$ cat src/rtl/md_pkg.sv
// -----------------------------------------------------------------------------
// md_pkg
// Shared definitions for the multiply/divide request arbiter:
//   - MD opcode constants (0..9 legal, 10..15 illegal)
//   - opcode classification helpers (start / read / legal)
//   - arbiter FSM state encoding
// -----------------------------------------------------------------------------
package md_pkg;

  localparam logic [3:0] OP_NONE  = 4'd0;
  localparam logic [3:0] OP_MULT  = 4'd1;
  localparam logic [3:0] OP_MULTU = 4'd2;
  localparam logic [3:0] OP_DIV   = 4'd3;
  localparam logic [3:0] OP_DIVU  = 4'd4;
  localparam logic [3:0] OP_MFHI  = 4'd5;
  localparam logic [3:0] OP_MFLO  = 4'd6;
  localparam logic [3:0] OP_MTHI  = 4'd7;
  localparam logic [3:0] OP_MTLO  = 4'd8;
  localparam logic [3:0] OP_BDS   = 4'd9;

  typedef enum logic [1:0] {
    ST_IDLE  = 2'd0,
    ST_ISSUE = 2'd1,
    ST_WAIT  = 2'd2
  } md_state_e;

  // Ops that start a multi-cycle MD operation and therefore need WAIT.
  function automatic logic is_start(input logic [3:0] op);
    return ((op >= OP_MULT) && (op <= OP_DIVU)) || (op == OP_BDS);
  endfunction

  // Ops whose result is read back from the MD unit during ISSUE.
  function automatic logic is_read(input logic [3:0] op);
    return (op == OP_MFHI) || (op == OP_MFLO);
  endfunction

  // Opcodes the MD unit understands; anything above BDS is illegal.
  function automatic logic is_legal(input logic [3:0] op);
    return (op <= OP_BDS);
  endfunction

endpackage

$ cat src/rtl/md_arbiter_rr_arb2.sv
// -----------------------------------------------------------------------------
// rr_arb2
// Two-way round-robin grant.
//   valid[1:0]  : per-requester request pending
//   last_grant  : index of the requester granted most recently
//   grant[1:0]  : one-hot grant (all zero when nothing is valid)
// On a tie the requester that was NOT granted last wins.
// -----------------------------------------------------------------------------
module rr_arb2 (
  input  logic [1:0] valid,
  input  logic       last_grant,
  output logic [1:0] grant
);

  // Grant selection: single requester wins outright, ties alternate
  always_comb begin
    grant = 2'b00;
    case (valid)
      2'b01:   grant = 2'b01;
      2'b10:   grant = 2'b10;
      2'b11: begin
        if (last_grant) begin
          grant = 2'b01;
        end else begin
          grant = 2'b10;
        end
      end
      default: grant = 2'b00;
    endcase
  end

endmodule

$ cat src/rtl/md_arbiter.sv
// -----------------------------------------------------------------------------
// md_arbiter
// Shares one multiply/divide unit between two requesters.
//   clk, reset                      : clock, synchronous active-high reset
//   reqN_valid/op/rs/rt, reqN_ready : request handshake (ready is combinational)
//   respN_valid, respN_data         : one-cycle completion pulse, held read data
//   md_op/md_rs/md_rt               : registered command to the MD unit
//   md_busy, md_out                 : MD unit status and combinational read data
// One request is captured at a time; it is presented to the MD unit for a
// single ISSUE cycle, then long ops wait for md_busy to drop.
// -----------------------------------------------------------------------------
module md_arbiter
  import md_pkg::*;
(
  input  logic        clk,
  input  logic        reset,
  input  logic        req0_valid,
  input  logic [3:0]  req0_op,
  input  logic [31:0] req0_rs,
  input  logic [31:0] req0_rt,
  output logic        req0_ready,
  output logic        resp0_valid,
  output logic [31:0] resp0_data,
  input  logic        req1_valid,
  input  logic [3:0]  req1_op,
  input  logic [31:0] req1_rs,
  input  logic [31:0] req1_rt,
  output logic        req1_ready,
  output logic        resp1_valid,
  output logic [31:0] resp1_data,
  output logic [3:0]  md_op,
  output logic [31:0] md_rs,
  output logic [31:0] md_rt,
  input  logic        md_busy,
  input  logic [31:0] md_out
);

  md_state_e   state_r, state_s;
  logic [3:0]  op_r;
  logic [31:0] rs_r, rt_r;
  logic        owner_r;
  logic        last_grant_r;

  logic [1:0]  valid_s, grant_s, ready_s;
  logic        can_grant_s, accept_s, done_s;
  logic        sel_s;
  logic [3:0]  sel_op_s;
  logic [31:0] sel_rs_s, sel_rt_s, resp_data_s;

  logic [3:0]  md_op_r;
  logic [31:0] md_rs_r, md_rt_r;
  logic [1:0]  resp_valid_r;
  logic [31:0] resp0_data_r, resp1_data_r;

  assign valid_s = {req1_valid, req0_valid};

  rr_arb2 u_rr_arb2 (
    .valid      (valid_s),
    .last_grant (last_grant_r),
    .grant      (grant_s)
  );

  // Grants are only offered while idle with the MD unit quiet, never in reset
  always_comb begin
    can_grant_s = 1'b0;
    if ((state_r == ST_IDLE) && !md_busy && !reset) begin
      can_grant_s = 1'b1;
    end else begin
      can_grant_s = 1'b0;
    end
  end

  assign ready_s    = grant_s & {2{can_grant_s}};
  assign accept_s   = |(ready_s & valid_s);
  assign req0_ready = ready_s[0];
  assign req1_ready = ready_s[1];

  // Payload of the granted requester
  always_comb begin
    sel_s    = grant_s[1];
    sel_op_s = req0_op;
    sel_rs_s = req0_rs;
    sel_rt_s = req0_rt;
    if (grant_s[1]) begin
      sel_op_s = req1_op;
      sel_rs_s = req1_rs;
      sel_rt_s = req1_rt;
    end else begin
      sel_op_s = req0_op;
      sel_rs_s = req0_rs;
      sel_rt_s = req0_rt;
    end
  end

  // Completion: short ops finish in ISSUE, long ops when busy drops in WAIT
  always_comb begin
    done_s = 1'b0;
    case (state_r)
      ST_ISSUE: done_s = !is_start(op_r);
      ST_WAIT:  done_s = !md_busy;
      default:  done_s = 1'b0;
    endcase
  end

  // Response data: only mfhi/mflo return MD read data, sampled in ISSUE
  always_comb begin
    resp_data_s = 32'd0;
    if ((state_r == ST_ISSUE) && is_read(op_r)) begin
      resp_data_s = md_out;
    end else begin
      resp_data_s = 32'd0;
    end
  end

  // Next-state logic
  always_comb begin
    state_s = state_r;
    case (state_r)
      ST_IDLE: begin
        if (accept_s) begin
          state_s = ST_ISSUE;
        end else begin
          state_s = ST_IDLE;
        end
      end
      ST_ISSUE: begin
        if (is_start(op_r)) begin
          state_s = ST_WAIT;
        end else begin
          state_s = ST_IDLE;
        end
      end
      ST_WAIT: begin
        if (md_busy) begin
          state_s = ST_WAIT;
        end else begin
          state_s = ST_IDLE;
        end
      end
      default: state_s = ST_IDLE;
    endcase
  end

  // State register and capture of the accepted request
  always_ff @(posedge clk) begin
    if (reset) begin
      state_r      <= ST_IDLE;
      op_r         <= 4'd0;
      rs_r         <= 32'd0;
      rt_r         <= 32'd0;
      owner_r      <= 1'b0;
      last_grant_r <= 1'b1;
    end else begin
      state_r <= state_s;
      if (accept_s) begin
        op_r         <= sel_op_s;
        rs_r         <= sel_rs_s;
        rt_r         <= sel_rt_s;
        owner_r      <= sel_s;
        last_grant_r <= sel_s;
      end
    end
  end

  // MD command registers: loaded on accept so they are live exactly in ISSUE;
  // illegal opcodes are presented as OP_NONE so the MD unit ignores them
  always_ff @(posedge clk) begin
    if (reset) begin
      md_op_r <= OP_NONE;
      md_rs_r <= 32'd0;
      md_rt_r <= 32'd0;
    end else if (accept_s) begin
      md_op_r <= is_legal(sel_op_s) ? sel_op_s : OP_NONE;
      md_rs_r <= sel_rs_s;
      md_rt_r <= sel_rt_s;
    end else begin
      md_op_r <= OP_NONE;
      md_rs_r <= 32'd0;
      md_rt_r <= 32'd0;
    end
  end

  // Response pulse to the owner one cycle after completion; data held until
  // that requester's next response
  always_ff @(posedge clk) begin
    if (reset) begin
      resp_valid_r <= 2'b00;
      resp0_data_r <= 32'd0;
      resp1_data_r <= 32'd0;
    end else begin
      resp_valid_r <= {done_s & owner_r, done_s & !owner_r};
      if (done_s && owner_r) begin
        resp1_data_r <= resp_data_s;
      end
      if (done_s && !owner_r) begin
        resp0_data_r <= resp_data_s;
      end
    end
  end

  assign md_op       = md_op_r;
  assign md_rs       = md_rs_r;
  assign md_rt       = md_rt_r;
  assign resp0_valid = resp_valid_r[0];
  assign resp1_valid = resp_valid_r[1];
  assign resp0_data  = resp0_data_r;
  assign resp1_data  = resp1_data_r;

endmodule

$ cat config.mk
export PLATFORM = asap7
export DESIGN_NAME = md_arbiter
export DESIGN_NICKNAME = d
export VERILOG_FILES = /design/src/rtl/md_pkg.sv /design/src/rtl/md_arbiter_rr_arb2.sv /design/src/rtl/md_arbiter.sv
export SDC_FILE = /design/constraint.sdc
export NUM_CORES = 1
export LEC_CHECK = 0
export BUFFER_PORTS_ARGS = -buffer_cell BUFx2_ASAP7_75t_R
export CAP_MARGIN = 20
export CORE_MARGIN = 1.2
export CORE_UTILIZATION = 35
export CORNER = TC
export DETAILED_ROUTE_END_ITERATION = 16
export PLACE_DENSITY = 0.69
export SKIP_CTS_REPAIR_TIMING = 1
export SLEW_MARGIN = 10
export SYNTH_ARGS = -nofsm -noshare
export SYNTH_HDL_FRONTEND = slang
export SYNTH_HIERARCHICAL = 1
export SYNTH_MINIMUM_KEEP_SIZE = 0
export SYNTH_SLANG_ARGS = --single-unit
$ cat constraint.sdc
# times in ps, capacitances in fF
create_clock -name clk -period 370 [get_ports clk]
set_clock_uncertainty 5 [all_clocks]
set_input_delay 18.5 -clock clk [delete_from_list [all_inputs] [get_ports clk]]
set_output_delay 18.5 -clock clk [all_outputs]
set_load 1 [all_outputs]
Yosys cells after proc, flatten, opt, wreduce, memory -nomap -nowiden
Cells that the tools add are included.
{ "op_classes": {"reduce_logical": 16, "order_cmp": 3, "n_eq_ne": 8, "mux": 12, "n_bitwise": 6} }
{ "op_table": {"columns": ["operator", "count"], "rows": [
  ["2-to-1 mux 32 bit", 3],
  ["one-hot mux 2 bit (3 select lines)", 2],
  ["equality test 4 x 3 -> 1 bit, second input constant", 2],
  ["equality test 2 bit, second input constant", 3],
  ["logical AND 1 bit", 6],
  ["2-to-1 mux 2 bit", 3],
  ["AND 2 bit", 2],
  ["equality test 2 x 1 -> 1 bit, second input constant", 2],
  ["equality test 4 bit, second input constant", 1],
  ["greater-or-equal comparator 4 x 1 -> 1 bit, second input constant", 1],
  ["less-or-equal comparator 4 x 3 -> 1 bit, second input constant", 1],
  ["less-or-equal comparator 4 bit, second input constant", 1],
  ["zero test 1 bit", 4],
  ["2-to-1 mux 4 bit", 1],
  ["OR reduction 2 bit", 2],
  ["OR reduction 3 bit", 1],
  ["AND 1 bit", 2],
  ["zero test 2 bit", 1],
  ["logical OR 1 bit", 2],
  ["2-to-1 mux 1 bit", 2],
  ["NOT 1 bit", 2],
  ["one-hot mux 1 bit (2 select lines)", 1]
]} }
{ "totals": {"wordCells": 55, "out_inout_bits": 136, "reg_bits": 142, "inputBits": 173} }

Logic depth before layout (Yosys ltp)
Gate-level depths: netlist (run 1).
{ "depth": {"depth_word": 9, "ltp_mapped": 7, "ltp_nobuf": 7} }

Modules after synthesis
Netlist (run 1), hierarchy kept.
{ "by_module_without_submodules": {"columns": ["mod", "seq_area_each_um2", "cells_each", "n_inst", "area_each_um2"], "rows": [
  ["md_arbiter", 41.407, 748, 1, 89.259],
  ["rr_arb2", 0.000, 3, 1, 0.277]
]} }

Worst setup path after synthesis (run 1)
No wires, ideal clock.
{ "synth_path": {"path_kind": "register to register", "start": "register state_r[1]", "end": "register resp_valid_r[0]", "t_arrival_ps": 237.5, "setup_slack_ps": 110.3, "stages_incl_launch_ff": 7, "required_ps": 347.8, "synth_period_minus_slack_ps": 259.7, "path_cell_list": "DFFHQNx1 -> INVx3 -> OR3x1 -> OR4x2 -> NAND2x2 -> BUFx3 -> AND2x2"} }
{ "synth_between": {"elab_chain_len": 3, "elab_cells_between_ends": 4} }
{ "synth_lines": {"columns": ["element", "line_no", "text"], "rows": [
  ["start, declared", "md_arbiter.sv:38", "md_state_e state_r, state_s;"],
  ["start signal, assigned", "md_arbiter.sv:154", "state_r <= state_s;"],
  ["equality test 2 bit or equality test 2 x 1 -> 1 bit (tied branches)", "md_arbiter.sv:98", "case (state_r)"],
  ["one-hot mux 1 bit (2 select lines) *", "md_arbiter.sv:98", null],
  ["AND 1 bit *", "md_arbiter.sv:191", "resp_valid_r <= {done_s & owner_r, done_s & !owner_r};"],
  ["end signal, assigned", "md_arbiter.sv:191", null],
  ["end, declared", "md_arbiter.sv:52", "logic [1:0] resp_valid_r;"]
]} }
Mark *: on every way between the ends. The rest lies on a longest branch, timed or not.
A chain may end at the register's enable or synchronous reset.

Worst setup path in the final report (run 1)
{ "layout_path": {"start": "register state_r[1]", "end": "output port req0_ready"} }
{ "layout_between": {"elab_chain_len": 5} }
{ "layout_lines": {"columns": ["element", "line_no", "text"], "rows": [
  ["zero test 2 bit", "md_arbiter.sv:66", "if ((state_r == ST_IDLE) && !md_busy && !reset) begin"],
  ["logical AND 1 bit (2 in series)", "md_arbiter.sv:66", null],
  ["2-to-1 mux 1 bit", "md_arbiter.sv:66", null],
  ["AND 2 bit", "md_arbiter.sv:73", "assign ready_s = grant_s & {2{can_grant_s}};"],
  ["end, declared", "md_arbiter.sv:21", "output logic req0_ready,"]
]} }
Every way passes these cells.

==> flow_summary.yaml, run 1 <==
status:
  status: "finished, violations left"
  violations: "hold timing, setup timing"
synth:
  synth_comb_area_leader: "simple AND/OR/NAND/NOR gates"
  avgSynthCellArea_um2: 0.119
  synth_cell_types: 24
  synth_seq_cells: 142
  yosys_warnings: 33
  synthAdderAreaFrac_pct: 0
  syn-num-nets: 924
  yosys.area_share.simple_pct: 26.6
  synth_compound_area_share_pct: 14.8
  synth.yosys.seq_area_share_pct: 46.2
  synth_xor_area_share_pct: 0.179
  syn_inst: 751
  netlist_area_um2: 89.5
sta:
  drv_slew: 0
  setup_viol: 1
  max_slew.worst_pin.slew_ps: 216
  hold_viol: 78
  slew_headroom_pct: 32.5
  rsz0062_at_grt: "no"
  finalCritPeriodShare_pct: 103
  fin_crit_ps: 379
  fin_ws_ps: -9.48
  fin_hold_ws_ps: -32.4
  max_freq_mhz: 2640
routing:
  wl_per_cell_um: 2.01
  drt_iter0_drc: 135
  drc: 0
  drt_pass1_iterations: 4
  via_count: 8609
  wl_um: 2810
  viasPerCell: 6.15
  ant_nets: 0
global_routing:
  grt_pass1_wl_um: 3690
  grt_max_degree: 70
  grt_pass1_vias: 7035
  grt_overflow: 0
  grt_util_all_layers_pct: 8.48
floorplanning:
  die_x_um: 18.4
  num_rows: 58
  boundaryPins: 309
  initial_utilization_pct: 35.9
  dieArea_um2: 338
  die_y_um: 18.4
  coreArea_um2: 249
clock_network:
  cts_num_sinks: 142
  htree_levels: 4
  cts_buffers: 17
  root_buffer: "BUFx4"
  clk_pin_slew_ps: 16
  cts_tree: "built"
  clk_latency_ps: 83
  clk_path_buf_depth: 2
final_layout:
  fin_cells: 1399
  n_antenna_cell: 0
  final_area_um2: 136
  areaGrowthSynthToFinish_pct: 51.8
  fin_nets: 1443
  drive_gt1_share_pct: 55.7
worst_setup_path:
  cp_top_family: "simple AND/OR/NAND/NOR gates"
  critPathCaptureType: "primary output"
  critPathSlowestCell: "DFFHQNx1"
  path_cells: "AND4x1, BUFx6f, AND2x2, BUFx2"
  cpPeakStageDelay_ps: 75
  cp_max_fo: 67
  crit_required_ps: 347
  cp_data_arrival_time_ps: 356
  worst-path-buf-inv: 2
  crit_path_start_kind: "flop"
  crit_type: "flop to primary output"
place:
  hpwl_um: 1820
  portBuffers: 308
  dpl.cell_count: 1131
  place.gp.congestion: 0.547
  placed_cell_area_um2: 112
power_and_ir_drop:
  pwr_density_cell_nw_per_um2: 8230
  p_leak_nw: 139
  max-vdd-ir-drop_uv: 3770
min_path:
  hp-class: "input port to flop"
flow_run:
  cap_violations: 0
==> path summary, 6_finish.rpt <==
path / cells after the start / endpoint / slack [ps] / startpoint
setup / recovery: 4 / req0_ready / -9 / state_r[1]
hold / removal: 3 / md_rt[4] / -32 / req0_rt[4]
setup reg to reg: 8 / md_rt[26] / 39 / last_grant_r
hold reg to reg: 3 / resp1_data[9] / 71 / resp1_data[9]
==> worst min-delay path, delay by kind of cell <==
| family | cells | cell delay [ps] |
|---|---|---|
| AO/OA/AOI/OAI | 1 | 19 |
| AND/OR/NAND/NOR | 1 | 16 |
| buffers and inverters | 1 | 15 |
==> logic make-up after synthesis <==
group / count (synthesis)
flops: 142
xor+xnor: 1
buf+inv: 203
simple gates: 258
compound gates: 147
==> where the power goes <==
group          switching [mW]  internal [mW]  total (mW)
combinational          0.0649         0.0938       0.159
sequential            0.00270          0.465       0.468
clock                   0.206          0.286       0.492
total                   0.273          0.845        1.12
==> registers in the layout (all words and copies together) (netlist names) <==
register and flops:
md_rs 32, resp_valid_r 2, op_r 4, state_r 2, resp0_data 32, md_op 4
owner_r 1, resp1_data 32, last_grant_r 1, md_rt 32
==> synthesized netlist by cell type, drive strengths merged <==
| cell | instances | area [um^2] |
|---|---|---|
| OA21 | 2 | 0.204 |
| OR3 | 5 | 0.437 |
| AO22 | 1 | 0.131 |
| AND3 | 71 | 6.21 |
| AND4 | 67 | 6.84 |
| OR4 | 2 | 0.233 |
| AO21 | 137 | 12.0 |
| DFFHQN | 142 | 41.4 |
| OAI21 | 1 | 0.117 |
| BUF | 57 | 4.51 |
| XOR2 | 1 | 0.160 |
| AOI211 | 1 | 0.175 |
| AND2 | 106 | 9.27 |
| AOI21 | 1 | 0.117 |
| NAND2 | 5 | 0.612 |
| NOR2 | 2 | 0.175 |
| INV | 146 | 6.46 |
| OA211 | 4 | 0.467 |
==> final cells by class <==
cell class | instances | area (um^2)
Multi-Input combinational cell | 406 | 37.2
Tap cell | 116 | 3.38
Fill cell | 1156 | 114
Clock buffer | 22 | 4.77
Inverter | 146 | 6.47
Timing Repair Buffer | 557 | 41.0
Sequential cell | 142 | 41.4
Clock inverter | 10 | 1.65
==> metal layers <==
| layer | global-route usage, % | wire (um) |
|---|---|---|
| M7 | 0 | 0 |
| M4 | 8.24 | 499 |
| M6 | 0 | 0 |
| M2 | 17.0 | 951 |
| M3 | 14.1 | 1240 |
| M5 | 3.02 | 124 |
==> cells in the final DEF, fill, tap and decap left out, drive strengths merged <==
cell type / count
BUF: 579
INV: 153
DFFHQN: 142
AO21: 137
AND2: 106
AND3: 71
AND4: 67
OR3: 5
NAND2: 5
OA211: 4
CKINVDC: 3
OR4: 2
NOR2: 2
OA21: 2
XOR2: 1
AO22: 1
OAI21: 1
AOI211: 1
AOI21: 1
==> stage by stage <==
stage,power (mW),worst slack [ps],setup TNS (ps),utilization [%],hold slack [ps]
final,1.12,-9.48,-9.48,54.5,-32.4
after global routing,1.14,0.798,0,54.5,-36.2
after CTS,1.08,7.51,0,47.6,-57.2
after detailed placement,0.595,75.0,0,45.0,33.4
after global placement,0.595,77.2,0,45.0,33.7
after floorplan,0.553,110,0,-,9.19
(Power assumes the default switching activity.)
==> inputs of run 2 (changes only) <==
--- a/config.mk
+++ b/config.mk
@@ -11,7 +11,7 @@
 export CORE_UTILIZATION = 35
 export CORNER = TC
 export DETAILED_ROUTE_END_ITERATION = 16
-export PLACE_DENSITY = 0.69
+export PLACE_DENSITY = 0.67
 export SKIP_CTS_REPAIR_TIMING = 1
 export SLEW_MARGIN = 10
 export SYNTH_ARGS = -nofsm -noshare
@@ -19,3 +19,4 @@
 export SYNTH_HIERARCHICAL = 1
 export SYNTH_MINIMUM_KEEP_SIZE = 0
 export SYNTH_SLANG_ARGS = --single-unit
+export TNS_END_PERCENT = 1
==> run 2 against run 1 <==
Net effect:
- the flow finishes with violations (hold timing)
- sequential power is essentially flat
- routed wire length fell by 1.6%
- clock power is 7.5% lower
- cell area decreased by 0.70%
- via count up 0.33%
- worst setup slack better by 23 ps
- largest power group is now sequential cells
==> flow_summary.yaml, run 2 (same netlist as run 1, synthesis figures left out) <==
routing:
  viasPerCell: 6.17
  drt_iter0_drc: 194
  drt_pass1_iterations: 3
  ant_nets: 0
  drc: 0
  via_count: 8637
  wl_um: 2760
  wl_per_cell_um: 1.97
global_routing:
  grt_pass1_vias: 7104
  grt_max_degree: 68
  grt_util_all_layers_pct: 8.65
  grt_pass1_wl_um: 3750
  grt_overflow: 0
place:
  hpwl_um: 1860
  placed_cell_area_um2: 112
  place.gp.congestion: 0.549
  dpl.cell_count: 1133
  portBuffers: 308
sta:
  max_slew.worst_pin.slew_ps: 194
  slew_headroom_pct: 39.5
  setup_viol: 0
  drv_slew: 0
  rsz0062_at_grt: "no"
  fin_crit_ps: 356
  finalCritPeriodShare_pct: 96.3
  hold_viol: 79
  fin_hold_ws_ps: -33.5
  max_freq_mhz: 2810
power_and_ir_drop:
  p_leak_nw: 138
  max-vdd-ir-drop_uv: 2650
  pwr_density_cell_nw_per_um2: 8020
floorplanning:
  boundaryPins: 309
  die_x_um: 18.4
  coreArea_um2: 249
  dieArea_um2: 338
  initial_utilization_pct: 35.9
  num_rows: 58
  die_y_um: 18.4
worst_setup_path:
  path_cells: "AND4x2, BUFx10, AND2x2, BUFx2"
  crit_required_ps: 347
  crit_type: "flop to primary output"
  cpPeakStageDelay_ps: 75
  reg2reg_setup_slack_ps: 45
  r2r_end: "md_rt[27]"
  cp_max_fo: 63
  rr_worst_depth: 8
  cp_data_arrival_time_ps: 333
  critPathCaptureType: "primary output"
  regToRegStartpoint: "last_grant_r"
  critPathSlowestCell: "DFFHQNx1"
  crit_path_start_kind: "flop"
final_layout:
  drive_gt1_share_pct: 55.8
  layout_common_cells: "BUFx2 (545), DFFHQNx1 (142), INVx1 (141)"
  final_common_cell: "BUFx2"
  fill_cells: 1217
  final_area_um2: 135
  fin_nets: 1445
  areaGrowthSynthToFinish_pct: 50.7
  n_antenna_cell: 0
  fin_cells: 1400
clock_network:
  cts_buffers: 17
  clk_path_buf_depth: 2
  clk_latency_ps: 84
  htree_levels: 4
  cts_tree: "built"
  cts_num_sinks: 142
  clk_pin_slew_ps: 16
  root_buffer: "BUFx4"
min_path:
  hold_depth: 3
  min_to: "md_rt[6]"
  hp-class: "input port to flop"
  min_from: "req0_rt[6]"
status:
  status: "finished, violations left"
  violations: "hold timing"
flow_run:
  cap_violations: 0
run 2: changes by cell type in the layout (fill, tap and decap cells not counted), sizes merged:
cell     before  now
INV         153  157
CKINVDC       3    0
run 2: worst max path at each step:
| stage | depth (start not counted) | to | startpoint |
|---|---|---|---|
| 6_report | 4 | req0_ready | state_r[1] |
| 5_1_grt | 4 | req0_ready | state_r[1] |
| 4_1_cts | 4 | req1_ready | state_r[1] |
| 3_5_place_dp | 6 | op_r[0] | last_grant_r |
| 3_3_place_gp | 6 | md_rt[23] | last_grant_r |
| 2_1_floorplan | 6 | resp_valid_r[0] | state_r[1] |
run 2: power by group:
| part | leakage [nW] | internal (mW) | total (mW) | switching [mW] |
|---|---|---|---|---|
| logic | 99.5 | 0.0939 | 0.158 | 0.0643 |
| clock network | 7.66 | 0.260 | 0.455 | 0.195 |
| registers | 31.2 | 0.465 | 0.468 | 0.00273 |
run 2: per-layer routing:
metal	vias up	share of wire, %	wire length [um]	global-route usage, %
M5	0	4.4	121	2.88
M2	4359	35	954	17.6
M3	670	44	1210	14.6
M1	3469	-	-	-
M4	139	17	476	8.06
M7	-	0	0	0
M6	0	0	0	0
run 2: per-stage QoR:
step                total power [mW]  TNS (ps)  setup slack (ps)  util [%]
floorplan                      0.553         0               110         -
global placement               0.595         0              88.2      45.1
detailed placement             0.596         0              86.7      45.1
CTS                             1.04    -0.343            -0.343      47.2
global route                    1.11         0              4.97      54.1
finish                          1.08         0              13.6      54.1
run 2: critical path, delay by kind of cell (launching register included):
family	cells	cell delay (ps)
buffers and inverters	2	60
flip-flops	1	75
AND/OR/NAND/NOR	2	96
run 2: cell type report:
type                            instances  area (um^2)  share of cell area, %
Timing Repair Buffer                  559         41.2                   30.5
Sequential cell                       142         41.4                   30.7
Clock inverter                         11        0.962                  0.713
Tap cell                              116         3.38                   2.51
Inverter                              146         6.47                   4.80
Clock buffer                           20         4.32                   3.20
Multi-Input combinational cell        406         37.2                   27.6
==> inputs of run 3 (changes only) <==
--- a/config.mk
+++ b/config.mk
@@ -7,11 +7,14 @@
 export LEC_CHECK = 0
 export BUFFER_PORTS_ARGS = -buffer_cell BUFx2_ASAP7_75t_R
 export CAP_MARGIN = 20
+export CELL_PAD_IN_SITES_DETAIL_PLACEMENT = 1
+export CELL_PAD_IN_SITES_GLOBAL_PLACEMENT = 1
 export CORE_MARGIN = 1.2
 export CORE_UTILIZATION = 35
 export CORNER = TC
 export DETAILED_ROUTE_END_ITERATION = 16
-export PLACE_DENSITY = 0.67
+export GPL_TIMING_DRIVEN = 0
+export PLACE_DENSITY = 0.85
 export SKIP_CTS_REPAIR_TIMING = 1
 export SLEW_MARGIN = 10
 export SYNTH_ARGS = -nofsm -noshare
==> run 3 against run 2 <==
Net effect:
- the run still ends with hold timing unresolved
- sequential power barely moved
- total power increased by 2.1%
- combinational power increased by 9%
- critical path depth rose by 1
- cell count grew 3.7%
- register-to-register slack worse by 25 ps
- utilization is 1.5 points higher
- die area unchanged
- routed wire length rose by 38%
- critical endpoint unchanged
==> flow_summary.yaml, run 3 (same netlist as run 1, synthesis figures left out) <==
min_path:
  hold_depth: 3
  hp-class: "input port to flop"
  min_to: "resp0_data[8]"
  min_from: "md_out[8]"
final_layout:
  layout_common_cells: "BUFx2 (598), INVx1 (142), DFFHQNx1 (142)"
  n_antenna_cell: 0
  fill_cells: 1990
  areaGrowthSynthToFinish_pct: 54.8
  final_common_cell: "BUFx2"
  fin_nets: 1496
  final_area_um2: 139
  drive_gt1_share_pct: 57.3
floorplanning:
  boundaryPins: 309
  die_y_um: 18.4
  dieArea_um2: 338
  num_rows: 58
  coreArea_um2: 249
  initial_utilization_pct: 35.9
  die_x_um: 18.4
sta:
  rsz0062_at_grt: "no"
  max_slew.worst_pin.slew_ps: 72.0
  max_freq_mhz: 2830
  slew_headroom_pct: 77.5
  fin_ws_ps: 16.7
  drv_slew: 0
  hold_viol: 72
  setup_viol: 0
  fin_crit_ps: 353
  setup-tns-final_ps: 0
  fin_hold_ws_ps: -32.6
  finalCritPeriodShare_pct: 95.5
power_and_ir_drop:
  p_clk_share_pct: 41.9
  p_leak_nw: 143
  switchingPower_mw: 0.279
  seqPwrFrac_pct: 42.4
  pwr_density_cell_nw_per_um2: 7970
  finalPower_mw: 1.10
  max-vdd-ir-drop_uv: 3520
  combPwrFrac_pct: 15.7
  p_int_mw: 0.825
  p_sw_share_pct: 25.3
place:
  portBuffers: 308
  hpwl_um: 2240
  pre_cts_ws_ps: 65.1
  placed_cell_area_um2: 115
  place.gp.congestion: 0.573
routing:
  drt_iter0_drc: 108
  drt_pass1_iterations: 4
  via_count: 9644
  wl_um: 3800
  wl_per_cell_um: 2.62
  viasPerCell: 6.64
  drc: 0
  ant_nets: 0
global_routing:
  grt_pass1_wl_um: 4050
  grt_max_degree: 17
  grt_util_all_layers_pct: 9.53
  grt_pass1_vias: 7599
  grt_overflow: 0
clock_network:
  cts_num_sinks: 142
  clk_latency_ps: 84
  root_buffer: "BUFx4"
  cts_buffers: 17
  cts_tree: "built"
  clk_path_buf_depth: 2
  htree_levels: 4
  clk_pin_slew_ps: 16
worst_setup_path:
  path_cells: "AND4x1, BUFx2, BUFx2, AND2x2, BUFx2"
  cp_max_fo: 10
  cp_common_cell: "BUFx2"
  regToRegStartpoint: "last_grant_r"
  critPathCaptureType: "primary output"
  rr_worst_depth: 9
  crit_required_ps: 347
  worst-path-buf-inv: 3
  cp_top_family: "buffers and inverters"
  critPathSlowestCell: "DFFHQNx1"
  reg2reg_setup_slack_ps: 20
  cp_data_arrival_time_ps: 330
  crit_type: "flop to primary output"
  crit_path_start_kind: "flop"
  cpPeakStageDelay_ps: 75
  r2r_end: "md_rs[19]"
status:
  violations: "hold timing"
  status: "finished, violations left"
flow_run:
  cap_violations: 0
[run 3: cell types whose count changed in the layout (fill, tap and decap cells not counted), moves of 2 or more]
cell,delta
BUFx2,+53
INVx3,-2
BUFx3,-3
INVx6,-2
INVx5,+3
BUFx4f,+2
[run 3: power by group through the flow]
stage | Combinational [mW] | Sequential, mW | Clock (mW)
4_1_cts | 0.120 | 0.468 | 0.460
5_1_grt | 0.179 | 0.468 | 0.474
3_5_place_dp | 0.119 | 0.483 | 0
2_1_floorplan | 0.0706 | 0.483 | 0
3_3_place_gp | 0.118 | 0.483 | 0
6_report | 0.173 | 0.468 | 0.463
[run 3: worst max-delay path by stage]
stage | start | end | depth (start not counted)
after floorplan | state_r[1] | resp_valid_r[0] | 6
after global placement | last_grant_r | md_rs[20] | 6
after detailed placement | last_grant_r | md_rs[13] | 6
after CTS | state_r[1] | req0_ready | 5
after global routing | state_r[1] | req0_ready | 5
final | state_r[1] | req0_ready | 5
[run 3: final cells by class]
type,instances,area (um^2),area share (%)
Buffer,57,4.51,3.25
Clock buffer,22,4.45,3.21
Inverter,146,6.46,4.66
Multi-Input combinational cell,406,37.2,26.8
Timing Repair Buffer,553,40.3,29.1
Tap cell,116,3.38,2.44
Sequential cell,142,41.4,29.9
Clock inverter,10,0.889,0.642
[run 3: through the flow]
| step | util (%) | instances |
|---|---|---|
| final | 55.5 | 1452 |
| after global routing | 55.5 | 1452 |
| after CTS | 48.4 | 1207 |
| after detailed placement | 46.2 | 1175 |
| after global placement | 46.2 | 1175 |
| after floorplan | - | 751 |
[run 3: tightest hold or removal path, cell delays in order]
cell	delay, ps
BUFx2	15
AND2x2	19
AO21x1	19
[run 3: routing by layer]
layer	routed length (um)	global-route usage (%)	up-vias	part of all wire, %
M2	1280	17.8	5039	34
M5	156	3.38	2	4.1
M7	0	0	-	0
M6	0	0	0	0
M4	677	9.25	156	18
M3	1690	17.0	875	44
M1	-	-	3572	-
